==> src/rtl/psum_pkg.sv <==
// Shared types and helpers for the partial-sum shift accumulator.
// Holds default widths, the FSM state enum and the term alignment function.
package psum_pkg;

    localparam int IN_W  = 8;
    localparam int ACC_W = 24;
    localparam int SH_W  = 4;

    typedef enum logic {
        ACCUM = 1'b0,
        HOLD  = 1'b1
    } state_t;

    // Sign-extend a PE partial sum to accumulator width, then weight it
    // by its brick-group bit position.
    function automatic logic signed [ACC_W-1:0] align_term(
        input logic signed [IN_W-1:0] v,
        input logic        [SH_W-1:0] sh
    );
        logic signed [ACC_W-1:0] ext;
        ext = ACC_W'(v);
        return ext <<< sh;
    endfunction

endpackage

==> src/rtl/psum_sat_add.sv <==
// Signed W-bit adder; saturates and flags overflow when PSUM_ACC_SAT_EN
// is defined, otherwise wraps and drives ovf low.
// Ports: a, b (operands), sum (result), ovf (saturation occurred).
module psum_sat_add #(
    parameter int W = 24
) (
    input  logic [W-1:0] a,
    input  logic [W-1:0] b,
    output logic [W-1:0] sum,
    output logic         ovf
);

`ifdef PSUM_ACC_SAT_EN
    logic [W:0] wide;

    always_comb begin
        wide = {a[W-1], a} + {b[W-1], b};
        // Extra sign bit disagreeing with the top result bit means the
        // true sum left the representable range.
        ovf  = wide[W] ^ wide[W-1];
        sum  = wide[W-1:0];
        if (ovf) begin
            sum = wide[W] ? {1'b1, {(W-1){1'b0}}}
                          : {1'b0, {(W-1){1'b1}}};
        end
    end
`else
    assign sum = a + b;
    assign ovf = 1'b0;
`endif

endmodule

==> src/rtl/psum_shift_accumulator.sv <==
// Shift-aligns PE partial sums and accumulates them per sequence; holds
// the finished result until downstream accepts it (PSUM_ACC_SAT_EN: sat).
// Ports: clk, reset (async low), in_valid/in_ready/pe_sum/in_shift/in_last,
// out_valid/out_ready/out_acc/out_beats/out_ovf.
module psum_shift_accumulator #(
    parameter int IN_W      = psum_pkg::IN_W,
    parameter int ACC_W     = psum_pkg::ACC_W,
    parameter int SH_W      = psum_pkg::SH_W,
    parameter int CNT_W     = 8,
    parameter int MAX_BEATS = 255
) (
    input  logic             clk,
    input  logic             reset,
    input  logic             in_valid,
    output logic             in_ready,
    input  logic [IN_W-1:0]  pe_sum,
    input  logic [SH_W-1:0]  in_shift,
    input  logic             in_last,
    output logic             out_valid,
    input  logic             out_ready,
    output logic [ACC_W-1:0] out_acc,
    output logic [CNT_W-1:0] out_beats,
    output logic             out_ovf
);

    import psum_pkg::*;

    state_t           state;
    state_t           state_nxt;
    logic [ACC_W-1:0] acc;
    logic [ACC_W-1:0] term;
    logic [ACC_W-1:0] sum;
    logic [CNT_W-1:0] cnt;
    logic [CNT_W-1:0] cnt_nxt;
    logic             ovf;
    logic             add_ovf;
    logic             take;
    logic             seq_end;
    logic             drain;

    assign term = align_term(pe_sum, in_shift);

    psum_sat_add #(
        .W(ACC_W)
    ) u_add (
        .a   (acc),
        .b   (term),
        .sum (sum),
        .ovf (add_ovf)
    );

    assign take    = in_valid & in_ready;
    assign drain   = out_valid & out_ready;
    assign cnt_nxt = cnt + CNT_W'(1);
    assign seq_end = in_last | (cnt_nxt == CNT_W'(MAX_BEATS));

    always_ff @(posedge clk or negedge reset) begin
        if (!reset) begin
            state <= ACCUM;
        end else begin
            state <= state_nxt;
        end
    end

    always_comb begin
        state_nxt = state;
        in_ready  = 1'b0;
        out_valid = 1'b0;
        unique case (state)
            ACCUM: begin
                in_ready = 1'b1;
                if (in_valid && seq_end) begin
                    state_nxt = HOLD;
                end
            end
            HOLD: begin
                out_valid = 1'b1;
                if (out_ready) begin
                    state_nxt = ACCUM;
                end
            end
            default: state_nxt = ACCUM;
        endcase
    end

    // The running registers double as the held result: they freeze in
    // HOLD because no beat is accepted there, and clear on the handshake.
    always_ff @(posedge clk or negedge reset) begin
        if (!reset) begin
            acc <= '0;
            cnt <= '0;
            ovf <= 1'b0;
        end else if (take) begin
            acc <= sum;
            cnt <= cnt_nxt;
            ovf <= ovf | add_ovf;
        end else if (drain) begin
            acc <= '0;
            cnt <= '0;
            ovf <= 1'b0;
        end
    end

    assign out_acc   = acc;
    assign out_beats = cnt;
    assign out_ovf   = ovf;

endmodule

==> config.mk <==
export PLATFORM = ihp-sg13g2
export DESIGN_NAME = psum_shift_accumulator
export DESIGN_NICKNAME = d
export VERILOG_FILES = /design/src/rtl/psum_pkg.sv /design/src/rtl/psum_sat_add.sv /design/src/rtl/psum_shift_accumulator.sv
export SDC_FILE = /design/constraint.sdc
export NUM_CORES = 1
export LEC_CHECK = 0
export CAP_MARGIN = 20
export CORE_MARGIN = 35
export CORE_UTILIZATION = 53
export CTS_CLUSTER_DIAMETER = 50
export DETAILED_ROUTE_END_ITERATION = 10
export DONT_BUFFER_PORTS = 1
export PLACE_DENSITY_LB_ADDON = 0.05
export SYNTH_ARGS = -nofsm -noshare
export SYNTH_HDL_FRONTEND = slang
export SYNTH_SLANG_ARGS = --single-unit
==> constraint.sdc <==
create_clock -name clk -period 2.5 [get_ports clk]
set_input_delay 0.25 -clock clk [delete_from_list [all_inputs] [get_ports clk]]
set_output_delay 0.25 -clock clk [all_outputs]
set_load 0.05 [all_outputs]
==> ihp-sg13g2_excerpts/config.mk <==
# Some lines of ihp-sg13g2/config.mk
# The design's config.mk overrides what is set with ?=.
export DONT_USE_CELLS += \
sg13g2_lgcp_1 \
sg13g2_sighold \
sg13g2_slgcp_1 \
sg13g2_dfrbp_2
export CORE_MARGIN ?= 17.5
export PLACE_DENSITY ?= 0.65
export MIN_ROUTING_LAYER    ?= Metal2
export MAX_ROUTING_LAYER    ?= Metal5
==> ihp-sg13g2_excerpts/tech.lef <==
# Some lines of ihp-sg13g2/lef/sg13g2_tech.lef
LAYER Metal2
  TYPE ROUTING ;
  DIRECTION VERTICAL ;
  PITCH 0.48 ;
  WIDTH 0.20 ;
END Metal2
LAYER Metal3
  TYPE ROUTING ;
  DIRECTION HORIZONTAL ;
  PITCH 0.42 ;
  WIDTH 0.20 ;
END Metal3
LAYER Metal4
  TYPE ROUTING ;
  DIRECTION VERTICAL ;
  PITCH 0.48 ;
  WIDTH 0.20 ;
END Metal4
LAYER Metal5
  TYPE ROUTING ;
  DIRECTION HORIZONTAL ;
  PITCH 0.42 ;
  WIDTH 0.20 ;
END Metal5
# Some lines of ihp-sg13g2/lef/sg13g2_stdcell.lef
SITE CoreSite
  CLASS CORE ;
  SIZE 0.48 BY 3.78 ;
END CoreSite
==> ihp-sg13g2_excerpts/setRC.tcl <==
# Some lines of ihp-sg13g2/setRC.tcl
# Resistance in kohm and capacitance in pF, per um of wire. Final timing uses extracted values instead.
set_layer_rc -layer Metal2 -resistance 2.53519E-03 -capacitance 1.69121E-04
set_layer_rc -layer Metal3 -resistance 1.54329E-03 -capacitance 1.82832E-04
set_layer_rc -layer Metal4 -resistance 6.31424E-04 -capacitance 1.66454E-04
set_layer_rc -layer Metal5 -resistance 6.84051E-04 -capacitance 8.57431E-05
set_wire_rc -signal -resistance 2.07259E-03 -capacitance 1.73072E-04
set_wire_rc -clock -resistance 2.48603E-03 -capacitance 1.44812E-04
==> ihp-sg13g2_excerpts/cells.lib <==
/* An excerpt, not the whole library; the values are those that the flow read. Cells: for some kinds
   of gate, the type with the most total area after synthesis (run 1). It also covers part of the
   worst setup path after layout (run 1). Delay tables are given for some arcs of that path, cut to
   the rows and columns near its slews and loads. Where several tables fit an arc's edges, the
   slowest sets its delay; tables that set no delay on this path are left out. Further tables are
   examples, with their first few index points only. Everything else is left out. */
/* ihp-sg13g2/lib/sg13g2_stdcell_typ_1p20V_25C.lib */
library (sg13g2_stdcell_typ_1p20V_25C) {
  delay_model : table_lookup;
  capacitive_load_unit (1,pf);
  leakage_power_unit : "1pW";
  time_unit : "1ns";
  voltage_unit : "1V";
  input_threshold_pct_fall : 50;
  input_threshold_pct_rise : 50;
  nom_temperature : 25;
  nom_voltage : 1.2;
  output_threshold_pct_fall : 50;
  output_threshold_pct_rise : 50;
  slew_lower_threshold_pct_fall : 20;
  slew_lower_threshold_pct_rise : 20;
  slew_upper_threshold_pct_fall : 80;
  slew_upper_threshold_pct_rise : 80;
  operating_conditions (sg13g2_stdcell_typ_1p20V_25C) {
    process : 1;
    temperature : 25;
    voltage : 1.2;
  }
  power_lut_template (POWER_7x7ds1) {
    variable_1 : input_transition_time;
    variable_2 : total_output_net_capacitance;
  }
  lu_table_template (TIMING_DELAY_7x7ds1) {
    variable_1 : input_net_transition;
    variable_2 : total_output_net_capacitance;
  }
  power_lut_template (passive_POWER_7x1ds1) {
    variable_1 : input_transition_time;
  }
  cell (sg13g2_a22oi_1) {
    area : 10.8486;
    pin (Y) {
      direction : "output";
      function : "!((A1*A2)+(B1*B2))";
      timing () {
        related_pin : "B1";
        timing_sense : negative_unate;
        timing_type : combinational;
        when : "(A1 * !A2)";
        cell_fall (TIMING_DELAY_7x7ds1) {
          index_1 ("0.174, 0.3294");
          index_2 ("0.001, 0.0234");
          values ( \
            "0.0807496, 0.201356", \
            "0.101953, 0.253105" \
          );
        }
      }
      timing () {
        related_pin : "B2";
        timing_sense : negative_unate;
        timing_type : combinational;
        when : "(A1 * !A2)";
        cell_rise (TIMING_DELAY_7x7ds1) {
          index_1 ("0.0186, 0.0966, 0.174");
          index_2 ("0.001, 0.0234");
          values ( \
            "0.0488768, 0.181292", \
            "0.0767183, 0.216653", \
            "0.0944001, 0.250369" \
          );
        }
      }
    }
    pin (A1) {
      direction : "input";
      capacitance : 0.00310361;
    }
    pin (A2) {
      direction : "input";
      capacitance : 0.00309569;
    }
    pin (B1) {
      direction : "input";
      capacitance : 0.00303787;
    }
    pin (B2) {
      direction : "input";
      capacitance : 0.00301539;
    }
  }
  cell (sg13g2_buf_1) {
    area : 7.2576;
    pin (X) {
      direction : "output";
      function : "A";
      timing () {
        related_pin : "A";
        timing_sense : positive_unate;
        timing_type : combinational;
        cell_fall (TIMING_DELAY_7x7ds1) {
          index_1 ("0.0186, 0.0966, 0.174");
          index_2 ("0.001, 0.0234, 0.039");
          values ( \
            "0.0526983, 0.107891, 0.142774", \
            "0.0854813, 0.142136, 0.177085", \
            "0.105421, 0.163464, 0.198522" \
          );
        }
      }
    }
    pin (A) {
      direction : "input";
      capacitance : 0.00226339;
    }
  }
  cell (sg13g2_dfrbpq_1) {
    area : 48.9888;
    cell_leakage_power : 510.516;
    pin (Q) {
      direction : "output";
      function : "IQ";
    }
    pin (CLK) {
      direction : "input";
      capacitance : 0.00276968;
      internal_power () {
        rise_power (passive_POWER_7x1ds1) {
          index_1 ("0.0186, 0.0966, 0.174");
          values ( \
            "0.0110468, 0.0106605, 0.0106869" \
          );
        }
      }
    }
    pin (D) {
      direction : "input";
      capacitance : 0.00141962;
    }
    pin (RESET_B) {
      direction : "input";
      capacitance : 0.00508666;
    }
    ff (IQ,IQN) {
      clear : "RESET_B'";
      clocked_on : "CLK";
      next_state : "D";
    }
  }
  cell (sg13g2_dfrbpq_2) {
    area : 50.8032;
    pin (Q) {
      direction : "output";
      function : "IQ";
      timing () {
        related_pin : "CLK";
        timing_sense : non_unate;
        timing_type : rising_edge;
        cell_fall (TIMING_DELAY_7x7ds1) {
          index_1 ("0.0186, 0.0966, 0.174");
          index_2 ("0.001, 0.0468");
          values ( \
            "0.166796, 0.229169", \
            "0.204373, 0.266674", \
            "0.229688, 0.291984" \
          );
        }
      }
    }
    pin (CLK) {
      direction : "input";
      capacitance : 0.00277906;
    }
    pin (D) {
      direction : "input";
      capacitance : 0.00142328;
    }
    pin (RESET_B) {
      direction : "input";
      capacitance : 0.00513072;
    }
    ff (IQ,IQN) {
      clear : "RESET_B'";
      clocked_on : "CLK";
      next_state : "D";
    }
  }
  cell (sg13g2_nand2_1) {
    area : 7.2576;
    cell_leakage_power : 81.2456;
    pin (Y) {
      direction : "output";
      function : "!(A*B)";
    }
    pin (A) {
      direction : "input";
      capacitance : 0.00288593;
    }
    pin (B) {
      direction : "input";
      capacitance : 0.00297812;
    }
  }
  cell (sg13g2_nand3_1) {
    area : 9.072;
    pin (Y) {
      direction : "output";
      function : "!(A*B*C)";
      timing () {
        related_pin : "B";
        timing_sense : negative_unate;
        timing_type : combinational;
        cell_rise (TIMING_DELAY_7x7ds1) {
          index_1 ("0.0186, 0.0966");
          index_2 ("0.001, 0.0234");
          values ( \
            "0.0295372, 0.0930953", \
            "0.057047, 0.136423" \
          );
        }
      }
    }
    pin (A) {
      direction : "input";
      capacitance : 0.00287977;
    }
    pin (B) {
      direction : "input";
      capacitance : 0.00300949;
    }
    pin (C) {
      direction : "input";
      capacitance : 0.00297917;
    }
  }
  cell (sg13g2_nor4_1) {
    area : 10.8864;
    pin (Y) {
      direction : "output";
      function : "!(A+B+C+D)";
      timing () {
        related_pin : "C";
        timing_sense : negative_unate;
        timing_type : combinational;
        cell_rise (TIMING_DELAY_7x7ds1) {
          index_1 ("0.0186, 0.0966");
          index_2 ("0.001, 0.0234");
          values ( \
            "0.0976314, 0.364548", \
            "0.121566, 0.390387" \
          );
        }
      }
    }
    pin (A) {
      direction : "input";
      capacitance : 0.00298675;
    }
    pin (B) {
      direction : "input";
      capacitance : 0.003003;
    }
    pin (C) {
      direction : "input";
      capacitance : 0.00297233;
    }
    pin (D) {
      direction : "input";
      capacitance : 0.00283259;
    }
  }
  cell (sg13g2_o21ai_1) {
    area : 9.072;
    cell_leakage_power : 126.64;
    pin (Y) {
      direction : "output";
      function : "!((A1+A2)*B1)";
      timing () {
        related_pin : "A2";
        timing_sense : negative_unate;
        timing_type : combinational;
        cell_fall (TIMING_DELAY_7x7ds1) {
          index_1 ("0.0966, 0.174, 0.3294");
          index_2 ("0.001, 0.0234");
          values ( \
            "0.0625656, 0.168741", \
            "0.0752713, 0.197652", \
            "0.0903018, 0.244209" \
          );
        }
      }
      internal_power () {
        related_pin : "B1";
        rise_power (POWER_7x7ds1) {
          index_1 ("0.0186, 0.0966");
          index_2 ("0.001, 0.0234, 0.039");
          values ( \
            "0.00172614, 0.00224959, 0.00224182", \
            "0.00156982, 0.00200902, 0.00204874" \
          );
        }
      }
    }
    pin (A1) {
      direction : "input";
      capacitance : 0.00337155;
    }
    pin (A2) {
      direction : "input";
      capacitance : 0.0033406;
    }
    pin (B1) {
      direction : "input";
      capacitance : 0.00320963;
    }
  }
}
# Cells and area after synthesis (run 1), for the excerpt's cell types
[synth_cell_usage]
columns = ["cell", "count", "total_area_um2"]
rows = [
  ["dfrbpq_1", 33, 1616.6],
  ["o21ai_1", 67, 607.8],
  ["nand2_1", 65, 471.7],
  ["nand3_1", 28, 254.0],
  ["buf_1", 30, 217.7],
  ["a22oi_1", 11, 119.3],
  ["nor4_1", 6, 65.3],
  ["types not in the excerpt (29)", 337, 3940.9],
  ["all cells", 577, 7293.5],
]

# Worst setup path after layout (run 1), arc by arc
# With extracted wires. A load is pins plus wire; the timer also models wire resistance, so a delay can differ from the table's value at that load.
[layout_launch]
path_type = "register to register"
launch_clock_arrival_ns = 0.2373
[layout_arcs]
columns = ["cell", "arc", "edges", "wire_delay_in_ns", "input_transition_ns", "fanout", "output_load_pF", "cell_delay_ns", "t_out_ns"]
rows = [
  ["dfrbpq_2", "CLK -> Q", "rise -> fall", 0.0000, 0.0544, 6, 0.0237, 0.2148, 0.4521],
  ["a21o_1", "A2 -> X", "fall -> fall", 0.0001, 0.0487, 1, 0.0040, 0.1213, 0.5735],
  ["a22oi_1", "B2 -> Y", "fall -> rise", 0.0000, 0.0302, 3, 0.0142, 0.1316, 0.7051],
  ["o21ai_1", "A2 -> Y", "rise -> fall", 0.0002, 0.1516, 2, 0.0070, 0.1028, 0.8081],
  ["buf_1", "A -> X", "fall -> fall", 0.0000, 0.0702, 3, 0.0129, 0.1040, 0.9122],
  ["a21o_1", "A1 -> X", "fall -> fall", 0.0001, 0.0492, 2, 0.0161, 0.1465, 1.0588],
  ["a22oi_1", "B1 -> Y", "fall -> rise", 0.0003, 0.0655, 2, 0.0091, 0.1241, 1.1832],
  ["nand3_1", "A -> Y", "rise -> fall", 0.0001, 0.1155, 2, 0.0081, 0.1216, 1.3050],
  ["a221oi_1", "A2 -> Y", "fall -> rise", 0.0001, 0.1003, 2, 0.0126, 0.2540, 1.5590],
  ["a22oi_1", "B1 -> Y", "rise -> fall", 0.0002, 0.2178, 3, 0.0128, 0.1544, 1.7137],
  ["buf_2", "A -> X", "fall -> fall", 0.0003, 0.1172, 4, 0.0165, 0.1250, 1.8390],
  ["nor4_1", "C -> Y", "fall -> rise", 0.0001, 0.0398, 1, 0.0041, 0.1412, 1.9803],
  ["a221oi_1", "C1 -> Y", "rise -> fall", 0.0000, 0.1509, 1, 0.0043, 0.0729, 2.0532],
  ["buf_2", "A -> X", "fall -> fall", 0.0000, 0.0810, 4, 0.0152, 0.1094, 2.1627],
  ["a21o_1", "A1 -> X", "fall -> fall", 0.0001, 0.0367, 2, 0.0094, 0.1228, 2.2855],
  ["a21o_1", "A2 -> X", "fall -> fall", 0.0001, 0.0455, 1, 0.0037, 0.1193, 2.4048],
  ["nand3_1", "B -> Y", "fall -> rise", 0.0000, 0.0298, 1, 0.0026, 0.0383, 2.4432],
]
[layout_capture]
t_arrival_ns = 2.4432
required_time_ns = 2.6136
path_slack_ns = 0.1703

==> metrics.txt, run 1 <==
max-fanout violation count=0; Final nets=around 600; crit path DAT=2.44 ns; Critical Path Sink Type=register; antenna-violating nets left=0; Hold Violations, Final=0; endpoints failing setup=0; Final period util=93.19%; CTS max path bufs=2; power density cells=359.1 nW/µm²; Seq/Total Area, Yosys=~22%; Area growth syn-to-layout=-0.6716%; Yosys reg bits=33; crit-path cells=a21o_1 -> a22oi_1 -> o21ai_1 -> buf_1 -> a21o_1 -> a22oi_1 -> nand3_1 -> a221oi_1 -> a22oi_1 -> buf_2 -> nor4_1 -> a221oi_1 -> buf_2 -> a21o_1 -> a21o_1 -> nand3_1; share of cells above drive strength 1=3.500%; Max IR drop VDD=between 4 and 5 mV; GRT Residual Overflow=0; # IOs=52; DP HPWL=between 10000 and 15000 µm; Net Count, Synth=approximately 600; CTS buffer count=9; Worst Hold Slack=between 0.09 and 0.1 ns; total negative slack=0 ns; Final WS setup=about 0.17 ns; clk root buf=buf_4; Worst-path clk slew=roughly 0.050 ns; DP Cell Count=just under 600; fillers=approximately 830; worst hold path class=in2reg; clk_skew=0.01380 ns; initial antenna violation count=0; Reg-to-Reg Start=out_acc[0]$_DFFE_PN0P_; ys flop type=dfrbpq_1; RSZ-0062 raised after global routing=yes; most used cell, CP=a21o_1; Hold Buf Count CTS=0; commonest non-fill, non-tap cell in the layout=o21ai_1; drt drc=0; commonest cells after routing, fill and taps aside=o21ai_1, nand2_1, buf_1; Rel. slew slack=about 86%; area of the multi-input gates=around 4800 µm²; die area=35090 µm²; r2r endpoint=out_acc[22]$_DFFE_PN0P_; drt first pass iters=4; Die W=between 150 and 200 µm; first-pass GRT wire length=between 20000 and 30000 µm; Post-Place Worst Slack=-0.01756 ns; crit path kind=reg2reg; Vias/cell=6.913; vias in the first global route=a little under 4000; GP Congestion=0.5053; row count=30; H-tree depth=3; worst slew pin tran=around 0.36 ns; core area=~13000 µm²; total power=2.601 mW; WL final=about 17000 µm; Wirelength per Cell=around 28 µm; Initial Util=a little over half; Period minus WS final=2.330 ns; yosys warns=1; Crit Path Max Fanout=6; Mapped Cells=slightly below 600; hold_sp=out_ready; antenna cells=0; crit start category=register; GRT Total Usage=just over 6%; DR iter-0 viols=270; max-slew violation count=0; max cap viols=0; Synth Cell Area=7294 µm²; worst skew pair latency=0.24 ns; Mean Syn Cell Area=approximately 13 µm²; n_taps=0; DR vias=between 4000 and 5000; Die Y=187.3 µm; worst hold endpoint=state$_DFF_PN0_; post-synth cell types=36; fmax=around 430 MHz; CTS tree=done; Worst path slowest cell=a221oi_1; PortBufs=0; CP required=between 2 and 3 ns; status=completed; hold path cells=1; total leakage power=~400 nW; Final Non-Filler Cells=600; slowest stage delay, CP=about 0.25 ns; largest net degree at the start of global routing=34; Register-to-Register Setup Slack=between 0.15 and 0.2 ns; FF-to-FF path depth=16; Sequential Area=around 1600 µm²; clock sinks=33
[power breakdown]
| group | internal [mW] | switching [mW] |
|---|---|---|
| registers | 0.923 | 0.211 |
| logic | 0.422 | 0.744 |
| clock network | 0.141 | 0.159 |
[synthesized netlist by cell type, types with 13 or more instances]
cell type / instances / share of area, %
o21ai_1: 67 / 8.3
nand2_1: 65 / 6.5
a21oi_1: 45 / 5.6
nor2_1: 43 / 4.3
dfrbpq_1: 33 / 22
buf_1: 30 / 3.0
nand3_1: 28 / 3.5
a21o_1: 26 / 4.5
and2_1: 26 / 3.2
inv_1: 26 / 1.9
a221oi_1: 19 / 3.8
nand2b_1: 17 / 2.1
xnor2_1: 15 / 3.0
mux2_1: 13 / 3.2
nand4_1: 13 / 1.9
[metrics by stage]
| stage | util [%] | instance area (µm²) |
|---|---|---|
| floorplan | - | 7294 |
| global placement | 52.88 | 7024 |
| detailed placement | 52.88 | 7024 |
| CTS | 54.15 | 7192 |
| global route | 54.55 | 7245 |
| finish | 54.55 | 7245 |
[state kept, by name, indices dropped and copies added (netlist names)]
signal,flops
state,1
out_beats,8
out_acc,24
[cell type report]
type	count	share of cell area [%]
Clock buffer	9	1.803
Clock inverter	7	0.5259
Inverter	26	1.953
Multi-Input combinational cell	460	66.79
Sequential cell	33	22.34
Tie cell	1	0.1002
Timing Repair Buffer	64	6.486
[cells by family after synthesis]
group / count (synthesis) / synth area share [%]
simple gates: 247 / 29.90
compound gates: 169 / 24.08
buf+inv: 83 / 11.62
flops: 33 / 22.17
mux: 23 / 7.961
xor+xnor: 21 / 4.179
other cells: 1 / 0.09951
[metal layers]
layer | vias to the layer above | routed length (µm) | track usage [%]
Metal5 | - | 13 | 0
Metal4 | 6 | 513 | 0
Metal3 | 124 | 7420 | 9.931
Metal2 | 1919 | 8756 | 15.55
Metal1 | 2099 | - | -
[worst max-delay path by stage]
stage	from	slack, ns	endpoint	depth (start not counted)
4_1_cts	out_acc[0]$_DFFE_PN0P_	0.09	out_acc[22]$_DFFE_PN0P_	14
5_1_grt	out_acc[1]$_DFFE_PN0P_	-0.03	out_acc[22]$_DFFE_PN0P_	16
3_5_place_dp	in_shift[0]	-0.02	out_acc[22]$_DFFE_PN0P_	14
2_1_floorplan	in_shift[0]	0.02	out_acc[22]$_DFFE_PN0P_	16
6_report	out_acc[0]$_DFFE_PN0P_	0.17	out_acc[22]$_DFFE_PN0P_	16
3_3_place_gp	in_shift[0]	0.08	out_acc[22]$_DFFE_PN0P_	14
[critical path, delay by kind of cell (launching register included)]
kind            cells  cell delay [ns]
simple gates        3             0.30
buf+inv             3             0.34
flops               1             0.21
compound gates     10             1.33
[repair_timing]
item | CTS | global route
gates resized for setup | 0 | 4
setup endpoints to repair | 0 | 6
endpoints found under the hold margin | 0 | 0
setup buffers | 0 | 4
Note: power is estimated with default switching activity, not from simulation.
==> run 2: changes to the inputs <==
--- a/config.mk
+++ b/config.mk
@@ -5,6 +5,7 @@
 export SDC_FILE = /design/constraint.sdc
 export NUM_CORES = 1
 export LEC_CHECK = 0
+export ABC_AREA = 1
 export CAP_MARGIN = 20
 export CORE_MARGIN = 35
 export CORE_UTILIZATION = 53
==> run 2 against run 1 <==
  * Worst setup slack better by 0.10 ns
  * Maximum frequency is 4.7% higher
  * Via count is 33% lower
  * First-iteration DRC count is 50% lower
  * Design area is 28% lower
  * Synthesized cell count is 25% lower
  * Flip-flop and latch count stayed put
  * Critical path depth is 14 higher
  * Power is 7.8% lower
  * Register-to-register slack better by 0.16 ns
  * Synthesized area is 32% lower
  * Highest routed layer is now Metal4
==> metrics.txt, run 2 <==
DR WL Metal3=5190 µm (was 7420 µm); Mapped Cells=435 (was 577); Final Non-Filler Cells=463 (was 600); antenna-violating nets left=0 (unchanged); worst hold path class=in2async (was in2reg); H-tree depth=3 (unchanged); Hold Violations, Final=0 (unchanged); die area=27850 µm² (was 35090 µm²); FF-to-FF path depth=27 (was 16); fillers=522 (was 833); GRT Total Usage=5.120% (was 6.228%); Sequential Area=1617 µm² (was 1618 µm²); GP Congestion=0.5034 (was 0.5053); wl on Metal2=5278 µm (was 8756 µm); max-slew violation count=0 (unchanged); CTS buffer count=9 (unchanged); max reg flops=24 (unchanged); Metal4 wire len=275 µm (was 513 µm); Area growth syn-to-layout=4.668% (was -0.6716%); fmax=449.2 MHz (was 429.2 MHz); Hold Buf Count CTS=0 (unchanged); most used cell, CP=nand2_2 (was a21o_1); fin area=5207 µm² (was 7245 µm²); max cap viols=0 (unchanged); Final nets=475 (was 612); n_taps=0 (unchanged); power density cells=460.6 nW/µm² (was 359.1 nW/µm²); Crit Path Max Fanout=7 (was 6); core area=8753 µm² (was 13280 µm²); Mean Syn Cell Area=11.44 µm² (was 12.64 µm²); # IOs=52 (unchanged); CTS tree=done (unchanged); antenna cells=0 (unchanged); clk root buf=buf_4 (unchanged); Die W=166.9 µm (was 187.3 µm); crit path DAT=2.33 ns (was 2.44 ns); yosys warns=1 (unchanged); largest cells by area after synthesis=dfrbpq_1, nand2_1, o21ai_1 (was dfrbpq_1, o21ai_1, nand2_1); DR iter-0 viols=135 (was 270); DP HPWL=8683 µm (was 13060 µm); total negative slack=0 ns (unchanged); DP Cell Count=446 (was 580); total leakage power=236.4 nW (was 395.8 nW); first-pass GRT wire length=16440 µm (was 26280 µm); top cell type's share of synthesized area=32.49% (was 22.17%); row count=24 (was 30); Vias/cell=5.989 (was 6.913); ys flop type=dfrbpq_1 (unchanged); drt first pass iters=4 (unchanged); Yosys reg bits=33 (unchanged); Rel. slew slack=87.58% (was 85.78%); Critical Path Sink Type=register (unchanged); crit path kind=in2reg (was reg2reg); GRT Residual Overflow=0 (unchanged); Net Count, Synth=452 (was 594); commonest non-fill, non-tap cell in the layout=nand2_1 (was o21ai_1); Wirelength per Cell=23.20 µm (was 27.84 µm); post-synth cell types=30 (was 36); status=completed (unchanged); cell taking the most area after synthesis=dfrbpq_1 (unchanged); vias in the first global route=2669 (was 3970); slowest stage delay, CP=0.15 ns (was 0.25 ns); commonest cells after routing, fill and taps aside=nand2_1, inv_1, o21ai_1 (was o21ai_1, nand2_1, buf_1); max-fanout violation count=0 (unchanged); DR vias=2773 (was 4148); Die Y=166.9 µm (was 187.3 µm); Max IR drop VDD=7.888 mV (was 4.909 mV); endpoints failing setup=0 (unchanged); CP required=2.61 ns (about the same); clock sinks=33 (unchanged); Post-synth top cells=nand2_1, inv_1, o21ai_1, nor2_1, dfrbpq_1 (was o21ai_1, nand2_1, a21oi_1, nor2_1, dfrbpq_1); drt drc=0 (unchanged); initial antenna violation count=0 (unchanged); PortBufs=0 (unchanged); largest net degree at the start of global routing=34 (unchanged); Initial Util=56.84% (was 54.92%); clk_skew=0.005083 ns (was 0.01380 ns); Seq/Total Area, Yosys=32.49% (was 22.17%); WL final=10740 µm (was 16710 µm); CTS max path bufs=2 (unchanged); Period minus WS final=2.226 ns (was 2.330 ns); share of cells above drive strength 1=7.343% (was 3.500%); worst skew pair latency=0.22 ns (was 0.24 ns); Worst path slowest cell=nor2b_1 (was a221oi_1); area of the multi-input gates=2921 µm² (was 4839 µm²); Synth Cell Area=4975 µm² (was 7294 µm²); placed instance area=5010 µm² (was 7024 µm²); top-count cell post-synth=nand2_1 (was o21ai_1); Final period util=89.04% (was 93.19%); worst slew pin tran=0.3115 ns (was 0.3564 ns); Worst-path clk slew=0.04 ns (was 0.05 ns); RSZ-0062 raised after global routing=no (was yes); crit start category=input port (was register)
-- run 2: kinds of logic (layout without fill, tap and decap cells) --
family | Yosys count | in the layout | synth area share (%)
AND/OR/NAND/NOR | 219 | 219 | 35.74
flip-flops | 33 | 33 | 32.49
other | 1 | 1 | 0.1459
XOR/XNOR | 10 | 10 | 2.918
buffers and inverters | 70 | 98 | 9.045
multiplexers | 1 | 1 | 0.3647
AO/OA/AOI/OAI | 101 | 101 | 19.29
-- run 2: final timing paths --
path,startpoint,to,slack [ns]
max in group asynchronous,reset,out_beats[1]$_DFFE_PN0P_,2.34
hold / removal,reset,out_acc[12]$_DFFE_PN0P_,0.12
setup / recovery,in_shift[0],out_acc[23]$_DFFE_PN0P_,0.27
setup reg to reg,out_acc[0]$_DFFE_PN0P_,out_acc[23]$_DFFE_PN0P_,0.33
min in group clk,in_shift[3],out_acc[0]$_DFFE_PN0P_,0.21
hold reg to reg,out_acc[2]$_DFFE_PN0P_,out_acc[2]$_DFFE_PN0P_,0.35
-- run 2: worst max-delay path, delay by kind of cell --
kind / cells / cell delay [ns]
AO/OA/AOI/OAI: 2 / 0.14
buffers and inverters: 2 / 0.14
AND/OR/NAND/NOR: 26 / 1.79
-- run 2: power breakdown --
group / total [mW] / internal (mW) / switching (mW)
Sequential: 1.37 / 0.972 / 0.396
Combinational: 0.746 / 0.269 / 0.476
Clock: 0.284 / 0.140 / 0.144
Total: 2.40 / 1.38 / 1.02
-- run 2: area by class of cell --
| class | count | share of cell area (%) |
|---|---|---|
| inverter | 61 | 6.551 |
| clock inverter | 7 | 0.7317 |
| tie | 1 | 0.1394 |
| clock buffer | 9 | 2.509 |
| multi-input combinational | 331 | 56.10 |
| sequential | 33 | 31.05 |
| timing repair buffer | 21 | 2.927 |
-- run 2: routing by layer --
layer,vias to the layer above,track usage [%],part of all wire [%]
Metal2,1250,11.38,49
Metal3,52,9.287,48
Metal4,0,0,2.6
Metal1,1471,-,-
Metal5,-,0,0
-- run 2: repair_timing --
| item | 4_1_cts | 5_1_grt |
|---|---|---|
| endpoints found under the setup margin | 0 | 1 |
| hold endpoints to repair | 0 | 0 |
| setup buffers | 0 | 1 |
| resized for setup | 0 | 6 |
-- run 2: metrics by stage --
| stage | setup WS [ns] | total power [mW] | util, % | hold slack (ns) |
|---|---|---|---|---|
| after detailed placement | -0.01090 | 2.125 | 57.23 | 0.3252 |
| after global placement | -0.0002063 | 2.114 | 57.23 | 0.3173 |
| after global routing | 0.01238 | 2.557 | 59.49 | 0.1070 |
| after floorplan | 0.2582 | 1.931 | - | 0.3470 |
| final | 0.2740 | 2.398 | 59.49 | 0.1249 |
| after CTS | 0.2287 | 2.414 | 59.16 | 0.1250 |
==> run 3: changes to the inputs <==
--- a/config.mk
+++ b/config.mk
@@ -15,4 +15,5 @@
 export PLACE_DENSITY_LB_ADDON = 0.05
 export SYNTH_ARGS = -nofsm -noshare
 export SYNTH_HDL_FRONTEND = slang
+export SYNTH_HIERARCHICAL = 1
 export SYNTH_SLANG_ARGS = --single-unit
==> run 3 against run 2 <==
  * Flip-flop and latch count up 1
  * Worst setup slack worse by 0.0062 ns
  * Non-clock buffer count grew 5
  * Worst hold slack improved by 0.0012 ns
  * Critical path type unchanged
  * Critical endpoint unchanged
  * Largest cell class unchanged
  * Largest power group unchanged
==> metrics.txt, run 3 <==
Pint=1.481 mW (was 1.381 mW); cell taking the most area after synthesis=dfrbpq_1 (unchanged); max-slew violation count=0 (unchanged); status=completed (unchanged); Die W=170.6 µm (was 166.9 µm); vias in the first global route=2772 (was 2669); WL final=10710 µm (was 10740 µm); Hold Violations, Final=0 (unchanged); GRT Residual Overflow=0 (unchanged); ys flop type=dfrbpq_1 (unchanged); max reg flops=24 (unchanged); crit path kind=in2reg (unchanged); Max IR drop VDD=5.656 mV (was 7.888 mV); clk_skew=0.006323 ns (was 0.005083 ns); DR vias=2749 (was 2773); Worst Hold Slack=0.1261 ns (was 0.1249 ns); n_taps=0 (unchanged); largest cells by area after synthesis=dfrbpq_1, nand2_1, o21ai_1 (unchanged); GP Congestion=0.4926 (was 0.5034); DP HPWL=8815 µm (was 8683 µm); CTS tree=done (unchanged); commonest non-fill, non-tap cell in the layout=nand2_1 (unchanged); drt first pass iters=4 (unchanged); Util after Layout=58.95% (was 59.49%); largest net degree at the start of global routing=35 (was 34); Mapped Cells=462 (was 435); Clock Power Share=11.0% (was 11.9%); endpoints failing setup=0 (unchanged); DR WL Metal3=4831 µm (was 5190 µm); Net Count, Synth=479 (was 452); DR iter-0 viols=111 (was 135); most used cell, CP=nand2_2 (unchanged); Rel. slew slack=87.41% (was 87.58%); CP required=2.60 ns (was 2.61 ns); Critical Path Sink Type=register (unchanged); RSZ-0062 raised after global routing=no (unchanged); GRT Total Usage=5.037% (was 5.120%); yosys warns=4 (was 1); Post-synth top cells=nand2_1, inv_1, o21ai_1, nor2_1, nand3_1 (was nand2_1, inv_1, o21ai_1, nor2_1, dfrbpq_1); total leakage power=264.0 nW (was 236.4 nW); power density cells=451.8 nW/µm² (was 460.6 nW/µm²); worst skew pair latency=0.23 ns (was 0.22 ns); slowest stage delay, CP=0.12 ns (was 0.15 ns); Worst-path clk slew=0.04 ns (about the same); clk root buf=buf_4 (unchanged); Area growth syn-to-layout=4.124% (was 4.668%); Gate power share=31.7% (was 31.1%); CTS max path bufs=2 (unchanged); Metal4 wire len=330 µm (was 275 µm); Yosys reg bits=34 (was 33); crit start category=input port (unchanged); Crit Path Max Fanout=10 (was 7); top cell type's share of synthesized area=31.03% (was 32.49%); fmax=448.0 MHz (was 449.2 MHz); row count=25 (was 24); switching pwr=1.044 mW (was 1.017 mW); initial antenna violation count=0 (unchanged); DP Cell Count=473 (was 446); commonest cells after routing, fill and taps aside=nand2_1, inv_1, o21ai_1 (unchanged); antenna-violating nets left=0 (unchanged); Seq/Total Area, Yosys=31.03% (was 32.49%); Vias/cell=5.610 (was 5.989); wl on Metal2=5545 µm (was 5278 µm); worst slew pin tran=0.3157 ns (was 0.3115 ns); Reg power frac=57.3% (was 57.1%); Worst path slowest cell=nand3_1 (was nor2b_1); core area=9480 µm² (was 8753 µm²); Final Non-Filler Cells=490 (was 463); Final nets=503 (was 475); top-count cell post-synth=nand2_1 (unchanged); # IOs=52 (unchanged); Initial Util=56.61% (was 56.84%); total negative slack=0 ns (unchanged); placed instance area=5358 µm² (was 5010 µm²); share of cells above drive strength 1=11.02% (was 7.343%); Period minus WS final=2.232 ns (was 2.226 ns); clock sinks=34 (was 33); first-pass GRT wire length=16760 µm (was 16440 µm); max-fanout violation count=0 (unchanged); fin area=5588 µm² (was 5207 µm²); Synth Cell Area=5367 µm² (was 4975 µm²); PortBufs=0 (unchanged); Wirelength per Cell=21.85 µm (was 23.20 µm); Die Y=170.6 µm (was 166.9 µm); Mean Syn Cell Area=11.62 µm² (was 11.44 µm²); antenna cells=0 (unchanged); Sw Share=41.34% (was 42.39%); worst hold path class=in2async (unchanged); H-tree depth=3 (unchanged); Final period util=89.29% (was 89.04%); crit path DAT=2.33 ns (about the same); CTS buffer count=9 (unchanged); post-synth cell types=30 (unchanged); drt drc=0 (unchanged); die area=29110 µm² (was 27850 µm²); max cap viols=0 (unchanged)
[run 3: cell count changes after synthesis, moves of 10 or more]
cell,before,now
nand2_2,13,23
xor2_1,4,18
nand2_1,98,128
nand3_1,25,35
o21ai_1,58,39
nor2_1,49,36
[run 3: kinds of logic after synthesis]
kind of cell,count (synthesis),share of synthesized area (%)
AND/OR/NAND/NOR,265,41.01
buffers and inverters,72,9.939
AO/OA/AOI/OAI,64,10.85
flip-flops,34,31.03
XOR/XNOR,26,7.032
other,1,0.1352
[run 3: layer usage]
| metal | up-vias | track usage [%] | part of all wire [%] |
|---|---|---|---|
| Metal1 | 1520 | - | - |
| Metal2 | 1186 | 11.99 | 52 |
| Metal3 | 43 | 8.505 | 45 |
| Metal4 | 0 | 0 | 3.1 |
| Metal5 | - | 0 | 0 |
[run 3: final cells by class]
type                            instances  area, µm²
Clock inverter                          6      32.66
Sequential cell                        34       1666
Multi-Input combinational cell        355       3211
Timing Repair Buffer                   26      188.7
Inverter                               59      352.0
Fill cell                             543       3892
Tie cell                                1      7.258
Clock buffer                            9      130.6
[run 3: path summary, 6_finish.rpt]
path                            cells after the start  slack [ns]                  endpoint                    from
worst min register to register                      2        0.35    out_acc[2]$_DFFE_PN0P_  out_acc[2]$_DFFE_PN0P_
worst max-delay path                               34        0.27   out_acc[23]$_DFFE_PN0P_             in_shift[0]
worst max register to register                     25        0.35   out_acc[23]$_DFFE_PN0P_  out_acc[3]$_DFFE_PN0P_
worst min-delay path                                0        0.13  out_beats[1]$_DFFE_PN0P_                   reset
max in group asynchronous                           0        2.34    out_acc[9]$_DFFE_PN0P_                   reset
min in group clk                                    2        0.17           state$_DFF_PN0_                 in_last
[run 3: power groups by stage]
| stage | Sequential, mW | Clock [mW] | Combinational, mW |
|---|---|---|---|
| after global routing | 1.49 | 0.315 | 0.904 |
| after global placement | 1.48 | 0 | 0.772 |
| after CTS | 1.47 | 0.290 | 0.790 |
| final | 1.45 | 0.277 | 0.801 |
| after floorplan | 1.42 | 0 | 0.650 |
| after detailed placement | 1.48 | 0 | 0.786 |
[run 3: worst max-delay path: cells and delay by family]
kind	cells	cell delay, ns
buf+inv	2	0.07
simple gates	30	1.87
compound gates	2	0.15
[run 3: repair_timing]
action,4_1_cts,5_1_grt
endpoints found under the setup margin,0,6
hold buffers,0,0
gates resized for setup,0,11
setup buffers,0,2
endpoints found under the hold margin,0,0
[run 3: through the flow]
step	power, mW	setup slack [ns]
CTS	2.552	0.1723
floorplan	2.071	0.1060
global route	2.710	0.003215
detailed placement	2.265	-0.08655
finish	2.525	0.2678
global placement	2.247	-0.04216
